--- src/rtl/fetch_stage_if.sv ---
// I-cache request/response bus between the fetch stage (master) and the cache (slave).
interface fetch_stage_if;
    logic        req;
    logic [31:0] addr;
    logic        ready;
    logic [31:0] data;

    modport master (output req, addr, input ready, data);
    modport slave  (input req, addr, output ready, data);
endinterface

--- src/rtl/fetch_stage.sv ---
// Instruction-fetch stage: PC, I-cache miss FSM with one-entry hold buffer, fetch/decode register.
// Optional RUN->MISS counter enabled by defining FETCH_MISS_CNT_EN.
module fetch_stage #(
    parameter logic [31:0] ResetPc  = 32'h0000_1000,
    parameter logic [31:0] NopInstr = 32'h0000_0000
) (
    input  logic                 clk_i,
    input  logic                 rst_ni,
    input  logic                 en_reg_i,
    input  logic                 flush_i,
    input  logic                 branch_taken_i,
    input  logic [31:0]          branch_target_i,
    fetch_stage_if.master        icache,
    output logic [31:0]          instruction_o,
    output logic [31:0]          pcnext_o,
    output logic                 instr_valid_o,
`ifdef FETCH_MISS_CNT_EN
    output logic [31:0]          miss_count_o,
`endif
    output logic                 block_pipe_instr_cache_o
);

    typedef enum logic [1:0] {StRun, StMiss, StHold, StDrain} state_e;

    state_e      state_q, state_d;
    logic [31:0] pc_q, pc_d;
    logic [31:0] redir_q, redir_d;
    logic [31:0] hold_q, hold_d;
    logic [31:0] instr_q, instr_d;
    logic [31:0] pcnext_q, pcnext_d;
    logic        valid_q, valid_d;
    logic        req_en_q;
    logic [31:0] pc_inc;
    logic [31:0] target;
    logic        latch;
    logic [31:0] latch_word;

    assign pc_inc = pc_q + 32'd4;
    assign target = {branch_target_i[31:2], 2'b00};

    always_comb begin
        state_d    = state_q;
        pc_d       = pc_q;
        redir_d    = redir_q;
        hold_d     = hold_q;
        instr_d    = instr_q;
        pcnext_d   = pcnext_q;
        valid_d    = valid_q;
        latch      = 1'b0;
        latch_word = icache.data;

        unique case (state_q)
            StRun: begin
                // req_en_q keeps the first cycle after reset release request-free
                if (req_en_q) begin
                    if (!icache.ready) begin
                        state_d = StMiss;
                    end else if (en_reg_i) begin
                        latch = 1'b1;
                        pc_d  = pc_inc;
                    end
                end
            end
            StMiss: begin
                if (icache.ready) begin
                    if (en_reg_i) begin
                        latch   = 1'b1;
                        pc_d    = pc_inc;
                        state_d = StRun;
                    end else begin
                        hold_d  = icache.data;
                        state_d = StHold;
                    end
                end
            end
            StHold: begin
                if (en_reg_i) begin
                    latch      = 1'b1;
                    latch_word = hold_q;
                    pc_d       = pc_inc;
                    state_d    = StRun;
                end
            end
            StDrain: begin
                if (icache.ready) begin
                    pc_d    = redir_q;
                    state_d = StRun;
                end
            end
            default: state_d = StRun;
        endcase

        // A redirect during a miss keeps the old address on the bus until the response drains.
        if (branch_taken_i) begin
            latch = 1'b0;
            if (state_q == StMiss) begin
                pc_d    = pc_q;
                redir_d = target;
                state_d = StDrain;
            end else begin
                pc_d    = target;
                state_d = StRun;
            end
        end

        if (flush_i) begin
            instr_d  = NopInstr;
            pcnext_d = 32'h0;
            valid_d  = 1'b0;
        end else if (latch) begin
            instr_d  = latch_word;
            pcnext_d = pc_inc;
            valid_d  = 1'b1;
        end
    end

    always_ff @(posedge clk_i or negedge rst_ni) begin
        if (!rst_ni) begin
            state_q  <= StRun;
            pc_q     <= ResetPc;
            redir_q  <= 32'h0;
            hold_q   <= 32'h0;
            instr_q  <= NopInstr;
            pcnext_q <= 32'h0;
            valid_q  <= 1'b0;
            req_en_q <= 1'b0;
        end else begin
            state_q  <= state_d;
            pc_q     <= pc_d;
            redir_q  <= redir_d;
            hold_q   <= hold_d;
            instr_q  <= instr_d;
            pcnext_q <= pcnext_d;
            valid_q  <= valid_d;
            req_en_q <= 1'b1;
        end
    end

`ifdef FETCH_MISS_CNT_EN
    logic [31:0] miss_cnt_q, miss_cnt_d;

    always_comb begin
        miss_cnt_d = miss_cnt_q;
        if (state_q == StRun && state_d == StMiss && miss_cnt_q != 32'hFFFF_FFFF) begin
            miss_cnt_d = miss_cnt_q + 32'd1;
        end
    end

    always_ff @(posedge clk_i or negedge rst_ni) begin
        if (!rst_ni) begin
            miss_cnt_q <= 32'h0;
        end else begin
            miss_cnt_q <= miss_cnt_d;
        end
    end

    assign miss_count_o = miss_cnt_q;
`endif

    assign icache.req                = req_en_q && (state_q != StHold);
    assign icache.addr               = pc_q;
    assign instruction_o             = instr_q;
    assign pcnext_o                  = pcnext_q;
    assign instr_valid_o             = valid_q;
    assign block_pipe_instr_cache_o  = (state_q == StMiss) || (state_q == StDrain);

endmodule
--- src/flat_wrapper.sv ---
// flat-port wrapper written by rule: the top's interface ports become plain ports
module fetch_stage_flat 
#(
    parameter logic [31:0] ResetPc  = 32'h0000_1000,
    parameter logic [31:0] NopInstr = 32'h0000_0000
)
  (clk_i, rst_ni, en_reg_i, flush_i, branch_taken_i, branch_target_i, instruction_o, pcnext_o, instr_valid_o, block_pipe_instr_cache_o, icache_req, icache_addr, icache_ready, icache_data);
  fetch_stage_if icache_i ();
  input  logic clk_i;
  input  logic rst_ni;
  input  logic en_reg_i;
  input  logic flush_i;
  input  logic branch_taken_i;
  input  logic [31:0] branch_target_i;
  output logic [31:0] instruction_o;
  output logic [31:0] pcnext_o;
  output logic instr_valid_o;
  output logic block_pipe_instr_cache_o;
  output wire logic [$bits(icache_i.req)-1:0] icache_req;
  output wire logic [$bits(icache_i.addr)-1:0] icache_addr;
  input wire logic [$bits(icache_i.ready)-1:0] icache_ready;
  input wire logic [$bits(icache_i.data)-1:0] icache_data;
  assign icache_req = icache_i.req;
  assign icache_addr = icache_i.addr;
  assign icache_i.ready = icache_ready;
  assign icache_i.data = icache_data;
  fetch_stage #(.ResetPc(ResetPc), .NopInstr(NopInstr)) u_core (.clk_i(clk_i), .rst_ni(rst_ni), .en_reg_i(en_reg_i), .flush_i(flush_i), .branch_taken_i(branch_taken_i), .branch_target_i(branch_target_i), .icache(icache_i), .instruction_o(instruction_o), .pcnext_o(pcnext_o), .instr_valid_o(instr_valid_o), .block_pipe_instr_cache_o(block_pipe_instr_cache_o));
endmodule
--- config.mk ---
export PLATFORM = asap7
export DESIGN_NAME = fetch_stage_flat
export DESIGN_NICKNAME = d
export VERILOG_FILES = /design/src/rtl/fetch_stage_if.sv /design/src/rtl/fetch_stage.sv /design/src/flat_wrapper.sv
export SDC_FILE = /design/constraint.sdc
export NUM_CORES = 1
export LEC_CHECK = 0
export BUFFER_PORTS_ARGS = -buffer_cell BUFx2_ASAP7_75t_R
export CAP_MARGIN = 20
export CORE_ASPECT_RATIO = 0.6
export CORE_MARGIN = 1
export CORE_UTILIZATION = 50
export CORNER = BC
export CTS_CLUSTER_SIZE = 14
export DETAILED_ROUTE_END_ITERATION = 7
export HOLD_SLACK_MARGIN = 10.0
export PLACE_DENSITY = 0.75
export SYNTH_ARGS = -nofsm -noshare
export SYNTH_HDL_FRONTEND = slang
export SYNTH_SLANG_ARGS = --single-unit
--- constraint.sdc ---
# times in ps, capacitances in fF
create_clock -name clk_i -period 284 [get_ports clk_i]
set_input_delay 14.2 -clock clk_i [delete_from_list [all_inputs] [get_ports clk_i]]
set_output_delay 14.2 -clock clk_i [all_outputs]
set_load 1 [all_outputs]
--- asap7_excerpts/config.mk ---
# Some lines of asap7/config.mk
# The design's config.mk overrides what is set with ?=.
export DONT_USE_CELLS          = *x1p*_ASAP7* *xp*_ASAP7*
export DONT_USE_CELLS          += SDF* ICG*
export IO_PLACER_H             ?= M4
export IO_PLACER_V             ?= M5
export PLACE_DENSITY ?= 0.60
export MIN_ROUTING_LAYER       ?= M2
export MIN_CLK_ROUTING_LAYER   ?= M4
export MAX_ROUTING_LAYER       ?= M7
--- asap7_excerpts/tech.lef ---
# Some lines of asap7/lef/asap7_tech_1x_201209.lef
LAYER M1
  TYPE ROUTING ;
  DIRECTION VERTICAL ;
  PITCH 0.036 ;
  WIDTH 0.018 ;
END M1
LAYER M2
  TYPE ROUTING ;
  DIRECTION HORIZONTAL ;
  WIDTH 0.018 ;
  PITCH 0.045 0.036 ;
END M2
LAYER M3
  TYPE ROUTING ;
  DIRECTION VERTICAL ;
  PITCH 0.036 ;
  WIDTH 0.018 ;
END M3
LAYER M4
  TYPE ROUTING ;
  DIRECTION HORIZONTAL ;
  PITCH 0.048 ;
  WIDTH 0.024 ;
END M4
LAYER M5
  TYPE ROUTING ;
  DIRECTION VERTICAL ;
  PITCH 0.048 ;
  WIDTH 0.024 ;
END M5
LAYER M6
  TYPE ROUTING ;
  DIRECTION HORIZONTAL ;
  PITCH 0.064 ;
  WIDTH 0.032 ;
END M6
LAYER M7
  TYPE ROUTING ;
  DIRECTION VERTICAL ;
  PITCH 0.064 ;
  WIDTH 0.032 ;
  TYPE ROUTING ;
  DIRECTION VERTICAL ;
END M7
# Some lines of asap7/lef/asap7sc7p5t_28_R_1x_220121a.lef
SITE asap7sc7p5t
  CLASS CORE ;
  SIZE 0.054 BY 0.270 ;
END asap7sc7p5t
--- asap7_excerpts/setRC.tcl ---
# Some lines of asap7/setRC.tcl
# kohm/um and fF/um, for estimates until the routed wires are extracted.
set_layer_rc -layer M2 -resistance 4.62311E-02 -capacitance 1.84542E-01
set_layer_rc -layer M3 -resistance 3.63251E-02 -capacitance 1.53955E-01
set_layer_rc -layer M4 -resistance 2.03083E-02 -capacitance 1.89434E-01
set_layer_rc -layer M5 -resistance 1.93005E-02 -capacitance 1.71593E-01
set_layer_rc -layer M6 -resistance 1.18619E-02 -capacitance 1.76146E-01
set_layer_rc -layer M7 -resistance 1.25311E-02 -capacitance 1.47030E-01
set_wire_rc -signal -resistance 3.23151E-02 -capacitance 1.73323E-01
set_wire_rc -clock -resistance 5.13971E-02 -capacitance 1.44549E-01
--- asap7_excerpts/cells.lib ---
/* Parts of the Liberty data used for synthesis and timing (excerpt, values as in the source).
   Cells: for some kinds of gate, the type with the most total area after synthesis of run 1. Some
   cells of the worst setup path after synthesis of run 1 are included. Delay tables are given for
   some arcs of that path. Where several tables fit an arc's edges, the slowest sets its delay;
   tables that set no delay on this path are left out. All files have the units and conditions of
   the first. Other cells, attributes and tables are omitted. */
/* asap7/lib/NLDM/asap7sc7p5t_AO_RVT_FF_nldm_211120.lib.gz */
library (asap7sc7p5t_AO_RVT_FF_nldm_211120) {
  delay_model : table_lookup;
  capacitive_load_unit (1,ff);
  leakage_power_unit : "1pW";
  time_unit : "1ps";
  voltage_unit : "1V";
  input_threshold_pct_fall : 50;
  input_threshold_pct_rise : 50;
  nom_temperature : 0;
  nom_voltage : 0.77;
  output_threshold_pct_fall : 50;
  output_threshold_pct_rise : 50;
  slew_lower_threshold_pct_fall : 10;
  slew_lower_threshold_pct_rise : 10;
  slew_upper_threshold_pct_fall : 90;
  slew_upper_threshold_pct_rise : 90;
  operating_conditions (PVT_0P77V_0C) {
    process : 1;
    temperature : 0;
    voltage : 0.77;
  }
  lu_table_template (delay_template_7x7_x1) {
    variable_1 : input_net_transition;
    variable_2 : total_output_net_capacitance;
  }
  cell (AO21x1_ASAP7_75t_R) {
    area : 0.08748;
    leakage_power () {
      value : 82.0151;
    }
    pin (Y) {
      direction : output;
      function : "(A1 * A2) + (B)";
    }
    pin (A1) {
      direction : input;
      capacitance : 0.620008;
    }
    pin (A2) {
      direction : input;
      capacitance : 0.634173;
    }
    pin (B) {
      direction : input;
      capacitance : 0.634463;
    }
  }
  cell (AOI221x1_ASAP7_75t_R) {
    area : 0.20412;
    pin (Y) {
      direction : output;
      function : "(!A1 * !B1 * !C) + (!A1 * !B2 * !C) + (!A2 * !B1 * !C) + (!A2 * !B2 * !C)";
      timing () {
        related_pin : "B2";
        timing_sense : negative_unate;
        timing_type : combinational;
        when : "(A1 * !A2 * B1 * !C)";
        cell_rise (delay_template_7x7_x1) {
          index_1 ("5, 10, 20, 40, 80, 160, 320");
          index_2 ("0.72, 1.44, 2.88, 5.76, 11.52, 23.04, 46.08");
          values ( \
            "9.91946, 12.6724, 18.1373, 29.0134, 50.7124, 94.0944, 180.863", \
            "11.1408, 13.9264, 19.3774, 30.2737, 51.9856, 95.3481, 182.121", \
            "13.1934, 16.2399, 21.8185, 32.6634, 54.4034, 97.8116, 184.515", \
            "16.0672, 19.7238, 26.0982, 37.548, 59.2754, 102.713, 189.393", \
            "19.9118, 24.6074, 32.3927, 45.8789, 69.0415, 112.424, 198.841", \
            "25.161, 31.0796, 41.1079, 57.8762, 85.389, 131.943, 218.77", \
            "32.4455, 39.9994, 52.6863, 74.0446, 108.615, 163.335, 256.858" \
          );
        }
      }
    }
    pin (A1) {
      direction : input;
      capacitance : 0.975663;
    }
    pin (A2) {
      direction : input;
      capacitance : 0.929709;
    }
    pin (B1) {
      direction : input;
      capacitance : 0.978058;
    }
    pin (B2) {
      direction : input;
      capacitance : 0.937198;
    }
    pin (C) {
      direction : input;
      capacitance : 0.953341;
    }
  }
}
/* asap7/lib/NLDM/asap7sc7p5t_OA_RVT_FF_nldm_211120.lib.gz */
library (asap7sc7p5t_OA_RVT_FF_nldm_211120) {
  lu_table_template (delay_template_7x7_x1) {
    variable_1 : input_net_transition;
    variable_2 : total_output_net_capacitance;
  }
  cell (OA211x2_ASAP7_75t_R) {
    area : 0.11664;
    pin (Y) {
      direction : output;
      function : "(A1 * B * C) + (A2 * B * C)";
      timing () {
        related_pin : "C";
        timing_sense : positive_unate;
        timing_type : combinational;
        when : "(A1 * A2 * B)";
        cell_fall (delay_template_7x7_x1) {
          index_1 ("5, 10, 20, 40, 80, 160, 320");
          index_2 ("1.44, 2.88, 5.76, 11.52, 23.04, 46.08, 92.16");
          values ( \
            "27.1437, 30.0481, 34.6625, 42.3958, 56.3538, 83.3534, 137.074", \
            "28.6706, 31.5883, 36.2155, 43.9349, 57.895, 84.929, 138.605", \
            "31.9513, 34.8739, 39.486, 47.2416, 61.2327, 88.2592, 141.959", \
            "39.046, 41.9706, 46.5695, 54.2892, 68.2576, 95.2904, 148.977", \
            "51.105, 54.2167, 59.0118, 66.8086, 80.8461, 107.709, 161.442", \
            "68.6112, 72.0345, 77.2663, 85.5249, 99.8177, 126.838, 180.398", \
            "94.7547, 98.6063, 104.514, 113.382, 128.08, 155.176, 208.584" \
          );
        }
      }
    }
    pin (A1) {
      direction : input;
      capacitance : 0.541166;
    }
    pin (A2) {
      direction : input;
      capacitance : 0.570419;
    }
    pin (B) {
      direction : input;
      capacitance : 0.437017;
    }
    pin (C) {
      direction : input;
      capacitance : 0.447261;
    }
  }
}
/* asap7/lib/NLDM/asap7sc7p5t_SIMPLE_RVT_FF_nldm_211120.lib.gz */
library (asap7sc7p5t_SIMPLE_RVT_FF_nldm_250407) {
  lu_table_template (delay_template_7x7) {
    variable_1 : input_net_transition;
    variable_2 : total_output_net_capacitance;
  }
  cell (NOR2x1_ASAP7_75t_R) {
    area : 0.08748;
    cell_leakage_power : 45.8729;
    leakage_power () {
      value : 45.8729;
    }
    pin (Y) {
      direction : output;
      function : "(!A * !B)";
    }
    pin (A) {
      direction : input;
      capacitance : 1.08944;
    }
    pin (B) {
      direction : input;
      capacitance : 1.10419;
    }
  }
  cell (OR3x2_ASAP7_75t_R) {
    area : 0.10206;
    pin (Y) {
      direction : output;
      function : "(A) + (B) + (C)";
      timing () {
        related_pin : "A";
        timing_sense : positive_unate;
        timing_type : combinational;
        cell_fall (delay_template_7x7) {
          index_1 ("5, 10, 20, 40, 80, 160, 320");
          index_2 ("1.44, 2.88, 5.76, 11.52, 23.04, 46.08, 92.16");
          values ( \
            "22.7368, 25.6574, 30.3851, 38.3175, 52.4881, 79.5631, 133.181", \
            "23.9562, 26.8677, 31.597, 39.5291, 53.6926, 80.7688, 134.41", \
            "26.8068, 29.7121, 34.4338, 42.3575, 56.557, 83.638, 137.268", \
            "32.2855, 35.246, 39.9826, 47.9098, 62.1098, 89.1965, 142.821", \
            "40.2805, 43.2826, 48.1743, 56.2906, 70.7073, 97.8667, 151.453", \
            "52.152, 55.3652, 60.4281, 68.5809, 82.9737, 110.359, 164.051", \
            "70.3984, 73.9392, 79.4132, 87.9408, 102.48, 129.606, 183.379" \
          );
        }
      }
    }
    pin (A) {
      direction : input;
      capacitance : 0.654571;
    }
    pin (B) {
      direction : input;
      capacitance : 0.613134;
    }
    pin (C) {
      direction : input;
      capacitance : 0.643408;
    }
  }
}
/* asap7/lib/NLDM/asap7sc7p5t_SEQ_RVT_FF_nldm_220123.lib */
library (asap7sc7p5t_SEQ_RVT_FF_nldm_220123) {
  cell (DFFASRHQNx1_ASAP7_75t_R) {
    area : 0.37908;
    leakage_power () {
      value : 190.671;
    }
    pin (QN) {
      direction : output;
      function : "IQN";
    }
    pin (CLK) {
      direction : input;
      capacitance : 0.503152;
    }
    pin (D) {
      direction : input;
      capacitance : 0.623429;
    }
    pin (RESETN) {
      direction : input;
      capacitance : 0.802909;
    }
    pin (SETN) {
      direction : input;
      capacitance : 1.16446;
    }
    ff (IQN,IQNN) {
      clear : "!SETN";
      clocked_on : "CLK";
      next_state : "!D";
      preset : "!RESETN";
    }
  }
}
# Yosys cells after proc, flatten, opt, wreduce, memory -nomap -nowiden
# Cells that the tools add are included.
dict set report totals {
  register_bits 162
  input_bits 70
  out_inout_bits 99
}
dict set report op_classes {
  n_addsub 1
  eq_ne 10
  mux 29
  reduce_logical 8
}
# operator n
set op_table {}
lappend op_table {{$mux 32} 12}
lappend op_table {{$pmux 32 s4} 1}
lappend op_table {{$add 32x3->32 const B} 1}
lappend op_table {{$mux 2} 8}
lappend op_table {{$ne 3x3->1 const B} 4}
lappend op_table {{$pmux 2 s4} 1}
lappend op_table {{$mux 1} 6}
lappend op_table {{$reduce_and 5->1} 1}
lappend op_table {{$eq 2x2->1 const B} 2}
lappend op_table {{$ne 2x2->1 const B} 2}
lappend op_table {{$reduce_and 2->1} 2}
lappend op_table {{$ne 3x2->1 const B} 1}
lappend op_table {{$pmux 1 s3} 1}
lappend op_table {{$reduce_and 3->1} 1}
lappend op_table {{$eq 2x1->1 const B} 1}
lappend op_table {{$logic_not 2->1} 1}
lappend op_table {{$reduce_bool 2->1} 1}
lappend op_table {{$logic_and 1x1->1} 1}
lappend op_table {{$logic_or 1x1->1} 1}

# Logic depth before layout (Yosys ltp)
# Gate-level depths: netlist of run 1.
dict set report depth {
  depth_word 7
  ltp_mapped 8
  ltp_nobuf 6
}

# Least setup slack after synthesis of run 1
# OpenSTA, ideal clock, no wires.
dict set report synth_path {
  path_type {register to register}
  from {reg u_core.pc_q[2], in the netlist u_core.icache.addr[2]}
  to {reg u_core.pc_q[22], in the netlist u_core.icache.addr[22]}
  setup_ps 15.4
  arrival_ps 225.4
  t_required_ps 268.6
  path_slack_ps 43.1
  stages_incl_launch_ff 7
  synth_period_minus_slack_ps 240.9
  cell_sequence {DFFASRHQNx1 > OR3x2 > OR3x2 > OR4x1 > OR4x1 > OA211x2 > AOI221x1}
}
dict set report synth_between {
  elab_chain_cells 6
}
# element line_no
set synth_lines {}
lappend synth_lines {{from (decl)} fetch_stage.sv:26} ;# logic [31:0] pc_q, pc_d;
lappend synth_lines {{from (signal assigned)} fetch_stage.sv:120} ;# pc_q <= ResetPc;
lappend synth_lines {{from (signal assigned)} fetch_stage.sv:129} ;# pc_q <= pc_d;
lappend synth_lines {{$add 32x3->32 (*)} fetch_stage.sv:38} ;# assign pc_inc = pc_q + 32'd4;
lappend synth_lines {{$mux 32 (*)} {fetch_stage.sv:58, fetch_stage.sv:66, fetch_stage.sv:77}}
lappend synth_lines {{$mux 32} fetch_stage.sv:65} ;# if (icache.ready) begin
lappend synth_lines {{$mux 32} fetch_stage.sv:55} ;# if (req_en_q) begin
lappend synth_lines {{$pmux 32 s4 (*)} fetch_stage.sv:52} ;# unique case (state_q)
lappend synth_lines {{$mux 32 (*)} fetch_stage.sv:94} ;# if (branch_taken_i) begin
# Every way passes the cells marked *; elsewhere a longest branch is shown, timed or not. The select of a mux whose other input is x is not followed.
# A chain may end at the register's enable or synchronous reset.

# Worst setup path after layout of run 1
dict set report layout_path {
  from {reg u_core.pc_q[5], in the netlist u_core.icache.addr[5]}
  to {reg u_core.pc_q[21], in the netlist u_core.icache.addr[21]}
}
# Same word-level chain as after synthesis.

# Use of the excerpt's cells after synthesis of run 1
# lib_cell n total_area_um2
set synth_cell_usage {}
lappend synth_cell_usage {DFFASRHQNx1 159 60.274}
lappend synth_cell_usage {AO21x1 87 7.611}
lappend synth_cell_usage {NOR2x1 76 6.648}
lappend synth_cell_usage {AOI221x1 13 2.654}
lappend synth_cell_usage {OA211x2 19 2.216}
lappend synth_cell_usage {OR3x2 3 0.306}
lappend synth_cell_usage {{other types (27)} 502 44.309}
lappend synth_cell_usage {total 859 124.017}

# Cell delays on the worst setup path before layout of run 1
# OpenSTA, ideal clock, no wires.
dict set report synth_path_start {
  path_type {register to register}
  launch_clock_arrival_ps 0.0
}
# lib_cell arc edges in_slew_ps output_load_fF arc_delay_ps t_out_ps
set synth_arcs {}
lappend synth_arcs {DFFASRHQNx1 CLK->QN rise->fall 0.0 5.11 52.7 52.7}
lappend synth_arcs {OR3x2 A->Y fall->fall 37.4 5.10 38.2 90.8}
lappend synth_arcs {OR3x2 A->Y fall->fall 19.9 5.29 33.6 124.5}
lappend synth_arcs {OR4x1 B->Y fall->fall 19.9 3.44 35.9 160.4}
lappend synth_arcs {OR4x1 D->Y fall->fall 23.3 0.44 27.0 187.4}
lappend synth_arcs {OA211x2 C->Y fall->fall 8.7 0.94 27.2 214.6}
lappend synth_arcs {AOI221x1 B2->Y fall->rise 10.0 0.62 10.8 225.4}
dict set report synth_capture {
  arrival_ps 225.4
  t_required_ps 268.6
  path_slack_ps 43.1
}

==> impl_metrics.csv, run 1 <==
group,metric,value,unit
hold_path,hp-class,"in2reg",
logic_synthesis,synth_cell_types,33,
cells_and_area,antenna_cells,0,
hold_path,min_from,"branch_target_i[14]",
logic_synthesis,ys_ff_latch,159,
floorplanning,core_area,241,um^2
place,dp.cells,1245,
logic_synthesis,postSynthCellCount,859,
cts,cts_root_buf,"BUFx4",
grt,grt-ovfl-total,0,
place,io_buffers,164,
logic_synthesis,ys_async_sr_fraction,1.00,
cells_and_area,drive_above_1_share,0.438,
timing,tightest_slew,219,ps
timing,post-route-period-util,0.944,
floorplanning,die_width,22.3,um
logic_synthesis,ys_warn_count,1,
route,wire_per_inst,2.07,um
cts,ctsResizeCount,0,
cts,clock_latency,63,ps
place,pre_cts_ws,30.9,ps
timing,slew_viol_final,0,
route,vias,10677,
cells_and_area,stdcell_count,1554,
route,drt_first_pass_iters,5,
logic_synthesis,yosys_most_used_dff,"DFFASRHQNx1",
worst_setup_path,crit_arrival,326,ps
timing,finalCriticalPeriod,268,ps
worst_setup_path,startpoint_type,"flop",
power_and_ir_drop,power,3.59,mW
floorplanning,dieHeight,14.2,um
logic_synthesis,synth_area_leader_cell,"DFFASRHQNx1",
logic_synthesis,synth_common_cells,"DFFASRHQNx1 (159), INVx1 (120), AO21x1 (87)",
logic_synthesis,synth_top_area_share,0.486,
logic_synthesis,synth.cell_area,124,um^2
route,drtIter0Drc,282,
cts,h-tree-depth,4,
route,route.detailed.drc,0,
floorplanning,io-pin-count,169,
worst_setup_path,rr_startpoint,"u_core.icache.addr[5]",
worst_setup_path,cp.required,342,ps
power_and_ir_drop,leakagePower,82.2,nW
floorplanning,start_util,0.514,
power_and_ir_drop,max-vdd-ir-drop,7.69,mV
grt,grt_max_degree,65,
route,wirelength,3210,um
cells_and_area,fin_area,170,um^2
cts,cts_setup_buffers,0,
timing,fmax,3730,MHz
power_and_ir_drop,powerDensity,21100,nW/um^2
worst_setup_path,end_kind,"flop",
cts,cts_buffers,17,
route,post_drt_via_cell_ratio,6.87,
timing,tns,0,ps
floorplanning,core.rowCount,44,
grt,grt_pass1_wl,4960,um
cts,cts_hold_buf,256,
timing,rsz0062_at_grt,"false",
worst_setup_path,reg2reg_depth,8,
worst_setup_path,worstPathMaxFanout,16,
timing,finClkSkew,3.78,ps
logic_synthesis,synth_area_leaders,"DFFASRHQNx1 (49%), AO21x1 (6.1%), NOR2x1 (5.4%)",
place,gp_routability_congestion,0.595,
worst_setup_path,cp-startpoint,"u_core.icache.addr[5]",
timing,setup_viol,0,
floorplanning,dieArea,317,um^2
cells_and_area,fillers,1248,
logic_synthesis,yosysMostFrequentCell,"DFFASRHQNx1",
timing,max-slew-margin-rel,0.316,
place,dp_hpwl,2200,um
timing,hold_viol_final,0,
logic_synthesis,yosysSeqAreaShare,0.486,
worst_setup_path,r2r_setup_slack,16,ps
logic_synthesis,syn_area_per_cell,0.144,um^2
cts,clk_path_buf_depth,2,
worst_setup_path,worst-setup-path-type,"reg2reg",
worst_setup_path,crit_end,"u_core.icache.addr[21]",
worst_setup_path,r2r-end,"u_core.icache.addr[21]",
place,placedInstanceArea,145,um^2
timing,layout_setup_ws,15.8,ps
run,cap_violations,0,
cells_and_area,nets,1525,
grt,gr-usage-all-layers,0.124,
grt,grt_pass1_vias,9638,
cts,clk_pin_slew,13,ps
route,ant_nets,0,
cells_and_area,synthToLayoutAreaGrowth,37.1,%
status,status,"complete, no violations",
cts,cts_tree,"built",
cts,clock-sinks,159,
-- critical path, cell delays in order, from the launching register on --
cell and delay [ps]:
DFFASRHQNx1 52, OR4x1 39, OR3x2 46, OR4x1 37
BUFx3 17, AND2x2 14, OA21x2 16, AO221x1 20
BUFx2 14
-- registers in the layout, summed over array words and instances, names as in the netlist --
signal / flops
u_core.req_en_q: 1
u_core.redir_q: 30
u_core.instruction_o: 32
u_core.icache.addr: 30
u_core.instr_valid_o: 1
u_core.hold_q: 32
u_core.pcnext_o: 31
u_core.state_q: 2
-- where the power goes --
group	leakage, nW	switching (mW)	total, mW	internal [mW]
Combinational	60.1	0.678	1.50	0.821
Sequential	17.5	0.242	1.32	1.07
Clock	4.57	0.315	0.774	0.459
Total	82.2	1.24	3.59	2.35
-- kinds of logic (layout without fill, tap and decap cells) --
group	Yosys count	count (layout)	share of synthesized area
AOI/OAI and AO/OA	265	265	0.244
and+or+nand+nor	237	237	0.172
buffers and inverters	182	629	0.0795
DFF	159	159	0.486
xor gates and xnor gates	14	14	0.0181
other	2	162	0.000705
-- cell usage in the layout (no fill, tap or decap), drive strengths merged, types with 2 or more instances in the layout --
master	Yosys	final
DFFASRHQN	159	159
AOI221	13	13
OR3	35	35
OR2	15	15
AO32	11	11
AND2	17	17
OA211	19	19
AND3	22	22
OR5	2	2
AO22	5	5
TIELO	1	2
OR4	18	18
OAI22	45	45
INV	120	124
BUF	62	505
AOI21	5	5
TIEHI	1	160
AO21	87	87
OAI21	19	19
AOI22	4	4
NOR2	76	76
XNOR2	14	14
OA21	55	55
NAND2	50	50
-- metal layers --
layer	track usage	wire length [um]	vias to the layer above
M7	0	0	-
M4	0.0581	554	129
M2	0.300	1130	5694
M5	0.0303	104	0
M6	0	0	0
M1	-	-	3923
M3	0.225	1420	931
-- cell type report --
type,count,area (um^2),share of cell area
Timing Repair Buffer,479,35.9,0.211
Inverter,120,5.25,0.0309
Tie cell,162,7.09,0.0417
Clock buffer,26,4.71,0.0277
Sequential cell,159,60.3,0.355
Multi-Input combinational cell,516,53.9,0.317
Clock inverter,4,0.292,0.00172
Tap cell,88,2.57,0.0151
-- per-stage QoR --
| step | hold WS, ps | util |
|---|---|---|
| final | 12.7 | 0.705 |
| after global routing | 10.0 | 0.705 |
| after CTS | -18.3 | 0.698 |
| after detailed placement | 30.3 | 0.600 |
| after global placement | 29.8 | 0.600 |
| after floorplan | -11.6 | - |
-- worst min-delay path by stage --
| stage | to | slack (ps) | cells past startpoint |
|---|---|---|---|
| floorplan | u_core.icache.addr[12] | -12 | 0 |
| global placement | u_core.redir_q[24] | 30 | 2 |
| detailed placement | u_core.redir_q[24] | 30 | 2 |
| CTS | u_core.state_q[1] | -18 | 3 |
| global route | u_core.state_q[0] | 10 | 5 |
| finish | u_core.redir_q[14] | 13 | 6 |
(Power assumes the default switching activity.)
==> inputs of run 2 (changes only) <==
--- a/config.mk
+++ b/config.mk
@@ -15,6 +15,7 @@
 export DETAILED_ROUTE_END_ITERATION = 7
 export HOLD_SLACK_MARGIN = 10.0
 export PLACE_DENSITY = 0.75
+export RECOVER_POWER = 100
 export SYNTH_ARGS = -nofsm -noshare
 export SYNTH_HDL_FRONTEND = slang
 export SYNTH_SLANG_ARGS = --single-unit
==> run 2 against run 1 <==
Effect of this change:
- die area did not move
- sequential share of layout area increased by 0.18 points
- sequential power about the same
- critical path depth unchanged
- register-to-register slack worse by 2 ps
- non-clock buffer count is the same
- clock skew rose by 0.11 ps
- flip-flop and latch count did not move
- core utilization is 0.35 points lower
- first-iteration DRC count is 20% higher
- final area is 0.50% lower
- global-route usage is the same
==> impl_metrics.csv, run 2 (synthesis gave the netlist of run 1 again) <==
group,metric,value,unit
floorplanning,start_util,0.514,
cells_and_area,post-route-util,0.701,
timing,finClkSkew,3.90,ps
floorplanning,core.rowCount,44,
status,status,"complete, no violations",
floorplanning,die_width,22.3,um
timing,slew_viol_final,0,
cells_and_area,nets,1525,
cts,clk_path_buf_depth,2,
route,wirelength,3220,um
cells_and_area,antenna_cells,0,
floorplanning,dieArea,317,um^2
cts,cts_tree,"built",
timing,fmax,3700,MHz
timing,layout_setup_ws,13.7,ps
power_and_ir_drop,leakagePower,81.0,nW
cts,cts_root_buf,"BUFx4",
route,vias,10740,
cells_and_area,regArea,60.3,um^2
worst_setup_path,crit_arrival,328,ps
route,post_drt_via_cell_ratio,6.91,
floorplanning,dieHeight,14.2,um
timing,hold_viol_final,0,
timing,tns,0,ps
cells_and_area,drive_above_1_share,0.437,
timing,post-route-period-util,0.952,
cells_and_area,fillers,1269,
grt,grt_pass1_wl,4960,um
place,gp_routability_congestion,0.595,
worst_setup_path,end_kind,"flop",
cts,cts_buffers,17,
cells_and_area,layout_common_cells,"BUFx2 (471), TIEHIx1 (160), DFFASRHQNx1 (159), INVx1 (120), AO21x1 (87)",
worst_setup_path,worstPathMaxFanout,16,
timing,setup_viol,0,
cts,ctsResizeCount,0,
grt,gr-usage-all-layers,0.124,
cts,clock-sinks,159,
place,pre_cts_ws,30.9,ps
hold_path,hp-class,"in2reg",
floorplanning,io-pin-count,169,
timing,rsz0062_at_grt,"false",
worst_setup_path,cp.required,342,ps
cells_and_area,final_common_cell,"BUFx2",
timing,tightest_slew,222,ps
cells_and_area,fin_area,169,um^2
floorplanning,core_area,241,um^2
route,wire_per_inst,2.07,um
run,cap_violations,0,
grt,grt-ovfl-total,0,
worst_setup_path,worst-setup-path-type,"reg2reg",
timing,max-slew-margin-rel,0.307,
timing,hold_slack,12.3,ps
cells_and_area,synthToLayoutAreaGrowth,36.4,%
place,dp_hpwl,2200,um
power_and_ir_drop,max-vdd-ir-drop,7.70,mV
grt,grt_pass1_vias,9638,
cts,clk_pin_slew,13,ps
worst_setup_path,startpoint_type,"flop",
route,ant_nets,0,
timing,finalCriticalPeriod,270,ps
place,io_buffers,164,
route,drt_first_pass_iters,4,
cts,clock_latency,63,ps
grt,grt_max_degree,65,
power_and_ir_drop,powerDensity,21100,nW/um^2
cts,h-tree-depth,4,
route,drtIter0Drc,339,
place,placedInstanceArea,145,um^2
route,route.detailed.drc,0,
cells_and_area,multi_input_area,53.8,um^2
==> run 2: worst paths after layout <==
path / start / end / slack, ps / cells past startpoint
worst min register to register: u_core.instruction_o[20] / u_core.instruction_o[20] / 39 / 1
worst max-delay path: u_core.icache.addr[5] / u_core.icache.addr[21] / 14 / 8
worst min-delay path: branch_target_i[14] / u_core.redir_q[14] / 12 / 6
worst max register to register: u_core.icache.addr[5] / u_core.icache.addr[21] / 14 / 8
max in group asynchronous: rst_ni / u_core.icache.addr[12] / 166 / 5
min in group asynchronous: rst_ni / u_core.hold_q[5] / 15 / 5
==> run 2: metrics by stage <==
step                power (mW)  instances
floorplan                 2.25       1019
detailed placement        2.56       1245
CTS                       3.56       1531
global route              3.68       1554
global placement          2.54       1245
finish                    3.57       1554
==> run 2: final cells by class <==
class,count,area share
Clock buffer,26,0.0278
Clock inverter,4,0.00172
Inverter,120,0.0310
Multi-Input combinational cell,516,0.318
Sequential cell,159,0.356
Tap cell,88,0.0152
Tie cell,162,0.0419
Timing Repair Buffer,479,0.208
==> run 2: what timing repair did <==
action / CTS / global route
endpoints found under the hold margin: 180 / 32
hold buffers: 256 / 23
setup buffers: 0 / 0
==> run 2: per-layer routing <==
metal | up-vias | GRT usage | wire length (um) | share of wire
M7 | - | 0 | 0 | 0
M2 | 5733 | 0.300 | 1130 | 0.35
M1 | 3923 | - | - | -
M5 | 2 | 0.0303 | 103 | 0.032
M4 | 131 | 0.0581 | 555 | 0.17
M3 | 951 | 0.225 | 1420 | 0.44
M6 | 0 | 0 | 3 | 0.00093
==> run 2: critical path: stages, from the launching register on <==
cell and delay [ps]:
DFFASRHQNx1 52, OR4x1 39, OR3x2 46, OR4x1 36
BUFx2 19, AND2x2 15, OA21x2 16, AO221x1 20
BUFx2 14
==> run 2: report_power, final <==
part / internal (mW) / total [mW] / switching, mW
logic: 0.808 / 1.49 / 0.677
clock network: 0.459 / 0.774 / 0.315
registers: 1.07 / 1.32 / 0.241
==> inputs of run 3 (changes only) <==
--- a/config.mk
+++ b/config.mk
@@ -15,7 +15,7 @@
 export DETAILED_ROUTE_END_ITERATION = 7
 export HOLD_SLACK_MARGIN = 10.0
 export PLACE_DENSITY = 0.75
-export RECOVER_POWER = 100
+export RECOVER_POWER = 50
 export SYNTH_ARGS = -nofsm -noshare
 export SYNTH_HDL_FRONTEND = slang
 export SYNTH_SLANG_ARGS = --single-unit
==> run 3 against run 2 <==
Effect of this change:
- sequential power hardly changed
- first-iteration DRC count is 8.0% lower
- non-clock buffer count stayed put
- hold slack worse by 0.25 ps
- fmax is 1.3% higher
- core utilization is 0.24 points higher
- largest cell class unchanged
- largest power group unchanged
==> impl_metrics.csv, run 3 (synthesis gave the netlist of run 1 again) <==
group,metric,value,unit
cells_and_area,layout_common_cells,"BUFx2 (453), TIEHIx1 (160), DFFASRHQNx1 (159), INVx1 (120), AO21x1 (87)",
grt,grt-ovfl-total,0,
worst_setup_path,cp_common_cell,"OR4x1",
timing,rsz0062_at_grt,"false",
grt,grt_pass1_wl,4960,um
place,placedInstanceArea,145,um^2
floorplanning,core.rowCount,44,
floorplanning,die_width,22.3,um
cts,clock_latency,64,ps
cts,clk_path_buf_depth,2,
place,dp.cells,1245,
worst_setup_path,crit_arrival,325,ps
power_and_ir_drop,max-vdd-ir-drop,7.70,mV
place,pre_cts_ws,30.9,ps
worst_setup_path,worst-setup-path-type,"reg2reg",
floorplanning,core_area,241,um^2
grt,grt_pass1_vias,9638,
hold_path,hp-class,"in2reg",
power_and_ir_drop,power,3.59,mW
cts,cts_setup_buffers,0,
cells_and_area,antenna_cells,0,
worst_setup_path,rr_startpoint,"u_core.icache.addr[5]",
cts,ctsResizeCount,0,
cts,cts_tree,"built",
worst_setup_path,cp_cell_sequence,"OR4x1, OR3x2, OR4x1, BUFx3, AND2x2, OA21x2, AO221x1, BUFx2",
worst_setup_path,end_kind,"flop",
cells_and_area,fin_area,170,um^2
floorplanning,dieArea,317,um^2
cells_and_area,nets,1525,
timing,hold_viol_final,0,
timing,layout_setup_ws,17.3,ps
power_and_ir_drop,leakagePower,81.9,nW
floorplanning,dieHeight,14.2,um
place,io_buffers,164,
route,post_drt_via_cell_ratio,6.87,
worst_setup_path,r2r-end,"u_core.icache.addr[21]",
route,ant_nets,0,
worst_setup_path,startpoint_type,"flop",
floorplanning,io-pin-count,169,
timing,slew_viol_final,0,
timing,post-route-period-util,0.939,
worst_setup_path,reg2reg_depth,8,
route,wire_per_inst,2.06,um
timing,setup_viol,0,
timing,hold_slack,12.0,ps
worst_setup_path,cp-startpoint,"u_core.icache.addr[5]",
cts,cts_buffers,17,
grt,gr-usage-all-layers,0.124,
worst_setup_path,critPathSlowestCell,"DFFASRHQNx1",
place,dp_hpwl,2200,um
worst_setup_path,crit_end,"u_core.icache.addr[21]",
cells_and_area,synthToLayoutAreaGrowth,36.9,%
cells_and_area,stdcell_count,1554,
route,vias,10681,
grt,grt_max_degree,65,
worst_setup_path,r2r_setup_slack,17,ps
route,drtIter0Drc,312,
route,route.detailed.drc,0,
status,status,"complete, no violations",
timing,tightest_slew,220,ps
cells_and_area,final_common_cell,"BUFx2",
run,cap_violations,0,
cts,clock-sinks,159,
cells_and_area,drive_above_1_share,0.438,
cts,h-tree-depth,4,
route,wirelength,3210,um
worst_setup_path,cpPeakStageDelay,52,ps
cts,clk_pin_slew,13,ps
place,gp_routability_congestion,0.595,
timing,finClkSkew,3.96,ps
power_and_ir_drop,powerDensity,21100,nW/um^2
timing,tns,0,ps
worst_setup_path,cp.required,342,ps
timing,max-slew-margin-rel,0.313,
route,drt_first_pass_iters,5,
cells_and_area,post-route-util,0.704,
cts,cts_root_buf,"BUFx4",
worst_setup_path,worstPathMaxFanout,16,
timing,fmax,3750,MHz
floorplanning,start_util,0.514,
timing,finalCriticalPeriod,267,ps
## run 3: where the power goes
| part | internal, mW | switching (mW) |
|---|---|---|
| logic | 0.819 | 0.677 |
| registers | 1.07 | 0.242 |
| clock network | 0.459 | 0.315 |
| total | 2.35 | 1.23 |
## run 3: per-layer routing
layer	share of wire	wire length, um	track usage	vias up
M6	0.0016	5	0	0
M1	-	-	-	3923
M2	0.35	1130	0.300	5709
M3	0.44	1420	0.225	916
M7	0	0	0	-
M5	0.032	103	0.0303	4
M4	0.17	552	0.0581	129
## run 3: final cells by class
type	count	area (um^2)
Fill cell	1256	71.5
Sequential cell	159	60.3
Clock buffer	26	4.71
Inverter	120	5.25
Tie cell	162	7.09
Tap cell	88	2.57
Multi-Input combinational cell	516	53.9
Clock inverter	4	0.292
Timing Repair Buffer	479	35.6
## run 3: how the worst min path moves through the flow
| stage | to | from | cells after the start | slack [ps] |
|---|---|---|---|---|
| global route | u_core.state_q[0] | branch_taken_i | 5 | 10 |
| detailed placement | u_core.redir_q[24] | branch_target_i[24] | 2 | 30 |
| global placement | u_core.redir_q[24] | branch_target_i[24] | 2 | 30 |
| finish | u_core.redir_q[14] | branch_target_i[14] | 6 | 12 |
| CTS | u_core.state_q[1] | en_reg_i | 3 | -18 |
| floorplan | u_core.icache.addr[12] | rst_ni | 0 | -12 |
## run 3: timing repair
action                                  in CTS  in global routing
endpoints found under the setup margin       0                  0
endpoints found under the hold margin      180                 32
hold buffers                               256                 23
## run 3: worst max-delay path: cells and delay by family (launching register included)
kind            cells  cell delay [ps]
compound gates      2               36
buf+inv             2               31
flops               1               52
simple gates        4              135
